===== src/rtl/c2h_mm_mrkr_seq.sv =====
// c2h_mm_mrkr_seq: sequences C2H MM bypass descriptors into the QDMA bypass-in
// port through a 1-entry output register. On a CSR marker request it stalls
// upstream, drains the register, issues one marker descriptor and waits for the
// MM marker response, giving a per-queue "all prior descriptors retired" event.
// Optional build macro: C2H_MRKR_TIMEOUT_EN adds a response timeout of
// TIMEOUT_CYC cycles. Without it WAIT_RSP waits indefinitely and mrkr_timeout is 0.
module c2h_mm_mrkr_seq #(
  parameter int TIMEOUT_CYC = 65536,
  parameter int CNT_W       = 32
) (
  input  logic             axi_aclk,
  input  logic             axi_aresetn,
  input  logic             mrkr_start,
  input  logic [10:0]      mrkr_qid,
  input  logic [7:0]       mrkr_func,
  input  logic [2:0]       mrkr_port_id,
  input  logic             up_vld,
  output logic             up_rdy,
  input  logic [63:0]      up_radr,
  input  logic [63:0]      up_wadr,
  input  logic [27:0]      up_len,
  input  logic             up_sdi,
  input  logic [10:0]      up_qid,
  input  logic [7:0]       up_func,
  input  logic [15:0]      up_cidx,
  input  logic [2:0]       up_port_id,
  input  logic             up_error,
  output logic [63:0]      c2h_byp_in_mm_radr,
  output logic [63:0]      c2h_byp_in_mm_wadr,
  output logic [27:0]      c2h_byp_in_mm_len,
  output logic             c2h_byp_in_mm_mrkr_req,
  output logic             c2h_byp_in_mm_sdi,
  output logic [10:0]      c2h_byp_in_mm_qid,
  output logic             c2h_byp_in_mm_error,
  output logic [7:0]       c2h_byp_in_mm_func,
  output logic [15:0]      c2h_byp_in_mm_cidx,
  output logic [2:0]       c2h_byp_in_mm_port_id,
  output logic             c2h_byp_in_mm_no_dma,
  output logic             c2h_byp_in_mm_vld,
  input  logic             c2h_byp_in_mm_rdy,
  input  logic             c2h_mm_marker_rsp,
  output logic             mrkr_busy,
  output logic             mrkr_done,
  output logic             mrkr_timeout,
  output logic [CNT_W-1:0] desc_cnt
);

  localparam logic [1:0] ST_IDLE  = 2'd0;
  localparam logic [1:0] ST_DRAIN = 2'd1;
  localparam logic [1:0] ST_ISSUE = 2'd2;
  localparam logic [1:0] ST_WAIT  = 2'd3;

  logic [1:0]       state_q, state_d;
  logic             run_q, run_d;      // low while in reset and one cycle after
  logic             vld_q, vld_d;
  logic [63:0]      radr_q, radr_d, wadr_q, wadr_d;
  logic [27:0]      len_q, len_d;
  logic             mrkr_q, mrkr_d, sdi_q, sdi_d, err_q, err_d, nodma_q, nodma_d;
  logic [10:0]      qid_q, qid_d, cap_qid_q, cap_qid_d;
  logic [7:0]       func_q, func_d, cap_func_q, cap_func_d;
  logic [15:0]      cidx_q, cidx_d;
  logic [2:0]       port_q, port_d, cap_port_q, cap_port_d;
  logic [CNT_W-1:0] cnt_q, cnt_d;
  logic             done_q, done_d, tmo_q, tmo_d;
  logic             hs, accept;

`ifdef C2H_MRKR_TIMEOUT_EN
  localparam int TMR_W = (TIMEOUT_CYC > 2) ? $clog2(TIMEOUT_CYC) : 1;
  logic [TMR_W-1:0] tmr_q, tmr_d;
`endif

  assign hs     = vld_q & c2h_byp_in_mm_rdy;
  assign up_rdy = run_q & (state_q == ST_IDLE) & (~vld_q | c2h_byp_in_mm_rdy);
  assign accept = up_vld & up_rdy;

  // Next-state: output register load/drain, descriptor counter, marker FSM
  always_comb begin
    state_d    = state_q;
    run_d      = 1'b1;
    vld_d      = vld_q;
    radr_d     = radr_q;
    wadr_d     = wadr_q;
    len_d      = len_q;
    mrkr_d     = mrkr_q;
    sdi_d      = sdi_q;
    err_d      = err_q;
    nodma_d    = nodma_q;
    qid_d      = qid_q;
    func_d     = func_q;
    cidx_d     = cidx_q;
    port_d     = port_q;
    cap_qid_d  = cap_qid_q;
    cap_func_d = cap_func_q;
    cap_port_d = cap_port_q;
    cnt_d      = cnt_q;
    done_d     = 1'b0;
    tmo_d      = 1'b0;
`ifdef C2H_MRKR_TIMEOUT_EN
    tmr_d      = tmr_q;
`endif

    if (hs) begin
      vld_d = 1'b0;
      if (!mrkr_q) cnt_d = cnt_q + CNT_W'(1);
    end

    // A new data descriptor may replace one leaving in the same cycle
    if (accept) begin
      vld_d   = 1'b1;
      radr_d  = up_radr;
      wadr_d  = up_wadr;
      len_d   = up_len;
      mrkr_d  = 1'b0;
      sdi_d   = up_sdi;
      err_d   = up_error;
      nodma_d = 1'b0;
      qid_d   = up_qid;
      func_d  = up_func;
      cidx_d  = up_cidx;
      port_d  = up_port_id;
    end

    case (state_q)
      ST_IDLE: begin
        if (mrkr_start) begin
          cap_qid_d  = mrkr_qid;
          cap_func_d = mrkr_func;
          cap_port_d = mrkr_port_id;
          state_d    = ST_DRAIN;
        end
      end
      ST_DRAIN: begin
        // Register is free next cycle: load the marker directly into it
        if (!vld_q || hs) begin
          vld_d   = 1'b1;
          radr_d  = '0;
          wadr_d  = '0;
          len_d   = '0;
          mrkr_d  = 1'b1;
          sdi_d   = 1'b0;
          err_d   = 1'b0;
          nodma_d = 1'b1;
          qid_d   = cap_qid_q;
          func_d  = cap_func_q;
          cidx_d  = '0;
          port_d  = cap_port_q;
          state_d = ST_ISSUE;
        end
      end
      ST_ISSUE: begin
        if (hs) begin
          if (c2h_mm_marker_rsp) begin
            done_d  = 1'b1;
            state_d = ST_IDLE;
          end else begin
            state_d = ST_WAIT;
`ifdef C2H_MRKR_TIMEOUT_EN
            tmr_d   = '0;
`endif
          end
        end
      end
      default: begin
        if (c2h_mm_marker_rsp) begin
          done_d  = 1'b1;
          state_d = ST_IDLE;
        end
`ifdef C2H_MRKR_TIMEOUT_EN
        else if (tmr_q == TMR_W'(TIMEOUT_CYC - 1)) begin
          tmo_d   = 1'b1;
          state_d = ST_IDLE;
        end else begin
          tmr_d   = tmr_q + TMR_W'(1);
        end
`endif
      end
    endcase
  end

  // State and output register; async reset drops any pending descriptor
  always_ff @(posedge axi_aclk or negedge axi_aresetn) begin
    if (!axi_aresetn) begin
      state_q    <= ST_IDLE;
      run_q      <= 1'b0;
      vld_q      <= 1'b0;
      radr_q     <= '0;
      wadr_q     <= '0;
      len_q      <= '0;
      mrkr_q     <= 1'b0;
      sdi_q      <= 1'b0;
      err_q      <= 1'b0;
      nodma_q    <= 1'b0;
      qid_q      <= '0;
      func_q     <= '0;
      cidx_q     <= '0;
      port_q     <= '0;
      cap_qid_q  <= '0;
      cap_func_q <= '0;
      cap_port_q <= '0;
      cnt_q      <= '0;
      done_q     <= 1'b0;
      tmo_q      <= 1'b0;
    end else begin
      state_q    <= state_d;
      run_q      <= run_d;
      vld_q      <= vld_d;
      radr_q     <= radr_d;
      wadr_q     <= wadr_d;
      len_q      <= len_d;
      mrkr_q     <= mrkr_d;
      sdi_q      <= sdi_d;
      err_q      <= err_d;
      nodma_q    <= nodma_d;
      qid_q      <= qid_d;
      func_q     <= func_d;
      cidx_q     <= cidx_d;
      port_q     <= port_d;
      cap_qid_q  <= cap_qid_d;
      cap_func_q <= cap_func_d;
      cap_port_q <= cap_port_d;
      cnt_q      <= cnt_d;
      done_q     <= done_d;
      tmo_q      <= tmo_d;
    end
  end

`ifdef C2H_MRKR_TIMEOUT_EN
  // Response-wait cycle counter
  always_ff @(posedge axi_aclk or negedge axi_aresetn) begin
    if (!axi_aresetn) tmr_q <= '0;
    else              tmr_q <= tmr_d;
  end
`endif

  assign c2h_byp_in_mm_radr     = radr_q;
  assign c2h_byp_in_mm_wadr     = wadr_q;
  assign c2h_byp_in_mm_len      = len_q;
  assign c2h_byp_in_mm_mrkr_req = mrkr_q;
  assign c2h_byp_in_mm_sdi      = sdi_q;
  assign c2h_byp_in_mm_qid      = qid_q;
  assign c2h_byp_in_mm_error    = err_q;
  assign c2h_byp_in_mm_func     = func_q;
  assign c2h_byp_in_mm_cidx     = cidx_q;
  assign c2h_byp_in_mm_port_id  = port_q;
  assign c2h_byp_in_mm_no_dma   = nodma_q;
  assign c2h_byp_in_mm_vld      = vld_q;
  assign mrkr_busy              = (state_q != ST_IDLE);
  assign mrkr_done              = done_q;
  assign mrkr_timeout           = tmo_q;
  assign desc_cnt               = cnt_q;

endmodule


===== config.mk =====
export PLATFORM = ihp-sg13g2
export DESIGN_NAME = c2h_mm_mrkr_seq
export DESIGN_NICKNAME = d
export VERILOG_FILES = /design/src/rtl/c2h_mm_mrkr_seq.sv
export SDC_FILE = /design/constraint.sdc
export NUM_CORES = 1
export LEC_CHECK = 0
export BUFFER_PORTS_ARGS = -buffer_cell sg13g2_buf_2
export CAP_MARGIN = 20
export CORE_MARGIN = 20
export CORE_UTILIZATION = 54
export CTS_CLUSTER_DIAMETER = 40
export CTS_CLUSTER_SIZE = 5
export DETAILED_ROUTE_END_ITERATION = 8
export PLACE_DENSITY = 0.95
export SYNTH_ARGS = -nofsm -noshare
export SYNTH_HDL_FRONTEND = slang
export SYNTH_SLANG_ARGS = --single-unit

===== constraint.sdc =====
create_clock -name axi_aclk -period 3.3 [get_ports axi_aclk]
set_clock_uncertainty 0.1 [all_clocks]
set_input_delay 0.66 -clock axi_aclk [delete_from_list [all_inputs] [get_ports axi_aclk]]
set_output_delay 0.66 -clock axi_aclk [all_outputs]
set_load 0.05 [all_outputs]

==> run_results.csv, run 1 <==
group,metric,value,unit
worst_setup_path,end_kind,"register",
synth,synth_cells,1090,
sta,drv_fanout,0,
clock_network,cts_buffers,63,
global_routing,overflow,0,
route,finalWirelength,62420,µm
final_layout,layout_commonest_cell,"buf_2",
synth,synth_top_area_share,62.12,%
synth,synth_nets,1314,
worst_setup_path,critPathMaxFanout,8,
global_routing,grt_pass1_wl,89780,µm
die,core_area,36560,µm²
worst_setup_path,required,3.37,ns
global_routing,grt_antenna_before_repair,0,
die,io_pins,459,
clock_network,h-tree-depth,3,
clock_network,cts_root_buffer,"buf_8",
sta,worstMarginPinSlew,0.5460,ns
synth,synth_ff_type,"dfrbpq_1",
power,power_leakage,840.9,nW
place,placed_cells,1624,
route,drtIter0Drc,1002,
power,p_total,0.01511,W
global_routing,grt_max_degree,9,
synth,synth-seq-area-share,62.12,%
sta,maxSlewHeadroom,78.23,%
min_path,hp-class,"reg2reg",
final_layout,diodes,0,
final_layout,instances_no_fill,1699,
place,io_buffers,457,
clock_network,cts_buffer_depth,3,
place,place_congestion,0.6247,
sta,setup_violations,0,
clock_network,cts-resized-gates,0,
final_layout,final_area,27410,µm²
route,wire_per_inst,36.74,µm
route,drc,0,
global_routing,grtUsageTotal,14.48,%
die,start_util,55.44,%
die,tap_cells,0,
sta,maxSlewViolCount,0,
route,vias_per_cell,6.596,
sta,fin_crit,2.098,ns
power,peakVddDrop,15.99,mV
sta,rsz0062_at_grt,"no",
clock_network,cts_hold_buf,0,
sta,fmax,0.4766,GHz
status,status,"finished, final reports clean",
sta,hold_viol,0,
die,rows,50,
place,dpl-instance-area,24580,µm²
sta,fin_crit_sh,63.58,%
final_layout,area_growth,35.23,%
min_path,hold_depth,1,
route,num_vias,11206,
final_layout,layout_common_cells,"464 x buf_2, 382 x nand2_1, 257 x dfrbpq_1, 197 x a21oi_1, 148 x buf_1",
job,maxCapViolCount,0,
synth,yosys.area.top_type,"dfrbpq_1",
final_layout,num-fill-cells,1323,
synth,syn-cell-area,20270,µm²
place,dpl.hpwl,44690,µm
clock_network,clock_sinks,257,
final_layout,nNetsFinal,1913,
synth,syn_area_per_cell,18.60,µm²
clock_network,clk_pin_slew_worst_paths,0.02,ns
synth,yosys_warnings,1,
synth,ys_seq_elements,257,
clock_network,clock_latency,0.33,ns
synth,yosys.cell_types.count,33,
route,antenna_left,0,
global_routing,grt_pass1_vias,10886,
die,dieArea,54630,µm²
synth,synth_area_leaders,"dfrbpq_1 62%, nand2_1 14%, a21oi_1 8.8%, buf_8 2.6%, mux2_1 2.0%",
clock_network,cts_tree,"done",
die,die_x,233.7,µm
die,die_y,233.7,µm
final_layout,drive_above_1_share,32.61,%
sta,fin_setup_tns,0,ns
worst_setup_path,crit_arrival,2.17,ns
worst_setup_path,critical_path_class,"in2reg",
worst_setup_path,start_kind,"primary input",
worst_setup_path,r2r_cells,8,
power,p_per_area,551.5,nW/µm²
route,first_pass_iters,5,
clock_network,cts_setup_buffers,0,
==> cell families (layout without fill, tap and decap cells) <==
group | Yosys count | in the layout | share of synthesized area [%]
flip-flops | 257 | 257 | 62.12
other | 2 | 2 | 0.07162
AND/OR/NAND/NOR | 440 | 440 | 17.22
multiplexers | 22 | 22 | 1.969
AO/OA/AOI/OAI | 224 | 224 | 10.28
XOR/XNOR | 32 | 32 | 2.292
buffers and inverters | 113 | 722 | 6.043
==> power breakdown <==
group / total, W / internal (W) / switching [W]
clock: 0.00381 / 0.00267 / 0.00114
combinational: 0.00467 / 0.00129 / 0.00338
sequential: 0.00663 / 0.00608 / 0.000546
total: 0.0151 / 0.0100 / 0.00507
==> critical path, cell delays in order <==
cell and delay [ns]:
buf_2 0.09, nand2b_2 0.12, and4_1 0.32, buf_1 0.20
buf_2 0.15, buf_1 0.16, buf_1 0.22, nand2_1 0.12
a21oi_1 0.13
==> metal layers <==
metal / vias to the layer above / GRT usage, % / wire length, µm
Metal5: - / 0.06329 / 217
Metal4: 17 / 1.914 / 5288
Metal3: 752 / 20.65 / 26000
Metal2: 5430 / 37.38 / 30920
Metal1: 5007 / - / -
==> metrics by stage <==
stage	hold slack [ns]	setup slack [ns]	util (%)
final	0.1856	1.202	74.97
after global placement	0.1677	0.9842	67.24
after CTS	0.1801	1.245	74.97
after detailed placement	0.1684	0.9683	67.24
after global routing	0.1974	1.129	74.97
after floorplan	0.1742	1.464	-
==> synth_stat cells, drive strengths merged (3+ instances only) <==
cell type	number
nand4	9
xor2	14
mux2	22
nor2	4
a21oi	197
dfrbpq	257
nor4	4
buf	84
inv	29
xnor2	18
nand3b	3
and2	3
a22oi	22
nor3	12
and4	5
nand3	11
nand2	382
==> cell type report <==
cell class / instances / area (µm²) / area share [%]
clock buffer: 66 / 2776 / 10.13
clock inverter: 9 / 50.80 / 0.1854
inverter: 29 / 157.9 / 0.5759
multi-input combinational: 718 / 6439 / 23.49
sequential: 257 / 12590 / 45.94
tie: 2 / 14.52 / 0.05296
timing repair buffer: 618 / 5380 / 19.63
==> registers in the layout (all words and copies together), names as in the netlist, 2 cells and up <==
name,count
c2h_byp_in_mm_len,28
c2h_byp_in_mm_radr,64
cap_port_q,3
desc_cnt,32
c2h_byp_in_mm_wadr,64
cap_func_q,8
c2h_byp_in_mm_port_id,3
c2h_byp_in_mm_func,8
c2h_byp_in_mm_qid,11
c2h_byp_in_mm_cidx,16
cap_qid_q,11
state_q,2
==> path summary, 6_finish.rpt <==
| kind | end | startpoint | slack, ns |
|---|---|---|---|
| worst max-delay path | c2h_byp_in_mm_radr[28] | c2h_byp_in_mm_rdy | 1.20 |
| worst min-delay path | desc_cnt[31] | desc_cnt[31] | 0.19 |
| max in group asynchronous | c2h_byp_in_mm_radr[47] | axi_aresetn | 1.62 |
| worst max register to register | c2h_byp_in_mm_radr[28] | state_q[1] | 1.35 |
| worst min register to register | desc_cnt[31] | desc_cnt[31] | 0.19 |
| min in group asynchronous | c2h_byp_in_mm_radr[3] | axi_aresetn | 0.53 |
Power figures use the tool's default switching activity.
==> inputs of run 2 (changes only) <==
--- a/config.mk
+++ b/config.mk
@@ -8,11 +8,11 @@
 export BUFFER_PORTS_ARGS = -buffer_cell sg13g2_buf_2
 export CAP_MARGIN = 20
 export CORE_MARGIN = 20
-export CORE_UTILIZATION = 54
+export CORE_UTILIZATION = 50
 export CTS_CLUSTER_DIAMETER = 40
 export CTS_CLUSTER_SIZE = 5
 export DETAILED_ROUTE_END_ITERATION = 8
-export PLACE_DENSITY = 0.95
+export PLACE_DENSITY = 0.94
 export SYNTH_ARGS = -nofsm -noshare
 export SYNTH_HDL_FRONTEND = slang
 export SYNTH_SLANG_ARGS = --single-unit
==> constraint.sdc (replaced) <==
create_clock -name axi_aclk -period 2.1 [get_ports axi_aclk]
set_clock_uncertainty 0.1 [all_clocks]
set_input_delay 0.42 -clock axi_aclk [delete_from_list [all_inputs] [get_ports axi_aclk]]
set_output_delay 0.42 -clock axi_aclk [all_outputs]
set_load 0.05 [all_outputs]
==> run 2 against run 1 <==
Sequential share of layout area decreased by 0.12 points. Largest power group unchanged. Global-route usage decreased by 1.4 points. Die area increased by 6.6%. Critical endpoint is now c2h_byp_in_mm_radr[50].
==> run_results.csv, run 2 (same netlist as run 1, synthesis figures left out) <==
group,metric,value,unit
power,power_leakage,1020,nW
clock_network,cts_buffers,64,
final_layout,num-fill-cells,1579,
global_routing,grtUsageTotal,13.13,%
sta,setup_violations,0,
clock_network,cts_tree,"done",
sta,hold_ws,0.1683,ns
route,num_vias,10913,
final_layout,area_growth,35.59,%
route,wire_per_inst,35.34,µm
final_layout,seq_area,12590,µm²
final_layout,nNetsFinal,1916,
die,die_y,241.3,µm
worst_setup_path,critPathMaxFanout,8,
clock_network,cts-resized-gates,0,
place,dpl-instance-area,24650,µm²
sta,drv_fanout,0,
final_layout,diodes,0,
place,place_congestion,0.6455,
final_layout,final_area,27480,µm²
min_path,hp-class,"in2reg",
sta,fin_crit,1.642,ns
place,io_buffers,457,
worst_setup_path,max_stage_delay,0.26,ns
global_routing,grt_antenna_before_repair,0,
power,peakVddDrop,17.89,mV
worst_setup_path,cp_cell_sequence,"nor2_2, and4_1, buf_8, buf_2, buf_1, nand2_1, a21oi_1",
sta,maxSlewHeadroom,83.59,%
sta,rsz0062_at_grt,"no",
final_layout,multi_input_area,6439,µm²
die,start_util,51.27,%
route,vias_per_cell,6.404,
global_routing,grt_max_degree,9,
place,dpl.hpwl,44600,µm
final_layout,layout_common_cells,"474 x buf_2, 382 x nand2_1, 257 x dfrbpq_1, 197 x a21oi_1, 140 x buf_1",
worst_setup_path,required,2.17,ns
clock_network,cts_root_buffer,"buf_8",
worst_setup_path,cpMaxStageDelayCell,"and4_1",
global_routing,grt_pass1_wl,87180,µm
sta,fin_crit_sh,78.19,%
sta,maxSlewViolCount,0,
power,p_per_area,860.0,nW/µm²
route,first_pass_iters,5,
status,status,"finished, final reports clean",
die,io_pins,459,
worst_setup_path,reg2reg_slack,0.46,ns
worst_setup_path,start_kind,"register",
final_layout,drive_above_1_share,33.27,%
clock_network,cts_buffer_depth,3,
die,dieArea,58250,µm²
route,antenna_left,0,
clock_network,clk_pin_slew_worst_paths,0.02,ns
final_layout,layout_commonest_cell,"buf_2",
sta,hold_viol,0,
worst_setup_path,crit_arrival,1.71,ns
die,rows,52,
power,p_total,0.02363,W
sta,worstMarginPinSlew,0.4115,ns
sta,fin_setup_tns,0,ns
route,drc,0,
worst_setup_path,end_kind,"register",
clock_network,clock_latency,0.32,ns
clock_network,h-tree-depth,3,
clock_network,clock_sinks,257,
worst_setup_path,critical_path_class,"reg2reg",
clock_network,cts_hold_buf,0,
route,drtIter0Drc,1166,
job,maxCapViolCount,0,
global_routing,overflow,0,
sta,fmax,0.6090,GHz
clock_network,cts_setup_buffers,0,
die,core_area,39530,µm²
die,die_x,241.3,µm
route,finalWirelength,60220,µm
global_routing,grt_pass1_vias,10702,
die,tap_cells,0,
## run 2: cell count changes in the layout (fill, tap and decap cells not counted)
cell	before	now
inv_2	1	5
buf_4	5	1
buf_2	464	474
buf_8	11	14
buf_1	148	140
## run 2: final timing paths
path,cells after the start,from,endpoint
worst max-delay path,7,state_q[1],c2h_byp_in_mm_radr[50]
worst min-delay path,3,up_wadr[46],c2h_byp_in_mm_wadr[46]
worst max register to register,7,state_q[1],c2h_byp_in_mm_radr[50]
worst min register to register,1,desc_cnt[31],desc_cnt[31]
max in group asynchronous,4,axi_aresetn,c2h_byp_in_mm_len[0]
min in group asynchronous,2,axi_aresetn,c2h_byp_in_mm_wadr[34]
## run 2: stage by stage
stage	std cells	util (%)	worst slack, ns
finish	1704	69.52	0.4579
global route	1704	69.52	0.3410
CTS	1704	69.52	0.4544
detailed placement	1626	62.36	0.2909
global placement	1626	62.36	0.3803
floorplan	1090	-	0.6300
## run 2: per-layer routing
layer   GRT usage [%]  up-vias  routed length, µm
Metal1              -     5010                  -
Metal2          34.04     5285              30100
Metal3          19.60      614              26160
Metal4         0.5176        4               3948
Metal5              0        -                  5
## run 2: report_power, final
| part | internal, W | switching (W) |
|---|---|---|
| sequential | 0.00956 | 0.000829 |
| combinational | 0.00205 | 0.00525 |
| clock | 0.00417 | 0.00178 |
| total | 0.0158 | 0.00785 |
## run 2: worst max-delay path: cells and delay by family, from the launching register on
kind	cells	cell delay (ns)
buf+inv	3	0.46
flops	1	0.22
simple gates	3	0.56
compound gates	1	0.15
## run 2: area by class of cell
| class | instances | area share (%) |
|---|---|---|
| tie | 2 | 0.05282 |
| multi-input combinational | 718 | 23.43 |
| clock inverter | 13 | 0.2905 |
| inverter | 29 | 0.5744 |
| clock buffer | 65 | 10.02 |
| timing repair buffer | 620 | 19.83 |
| sequential | 257 | 45.81 |
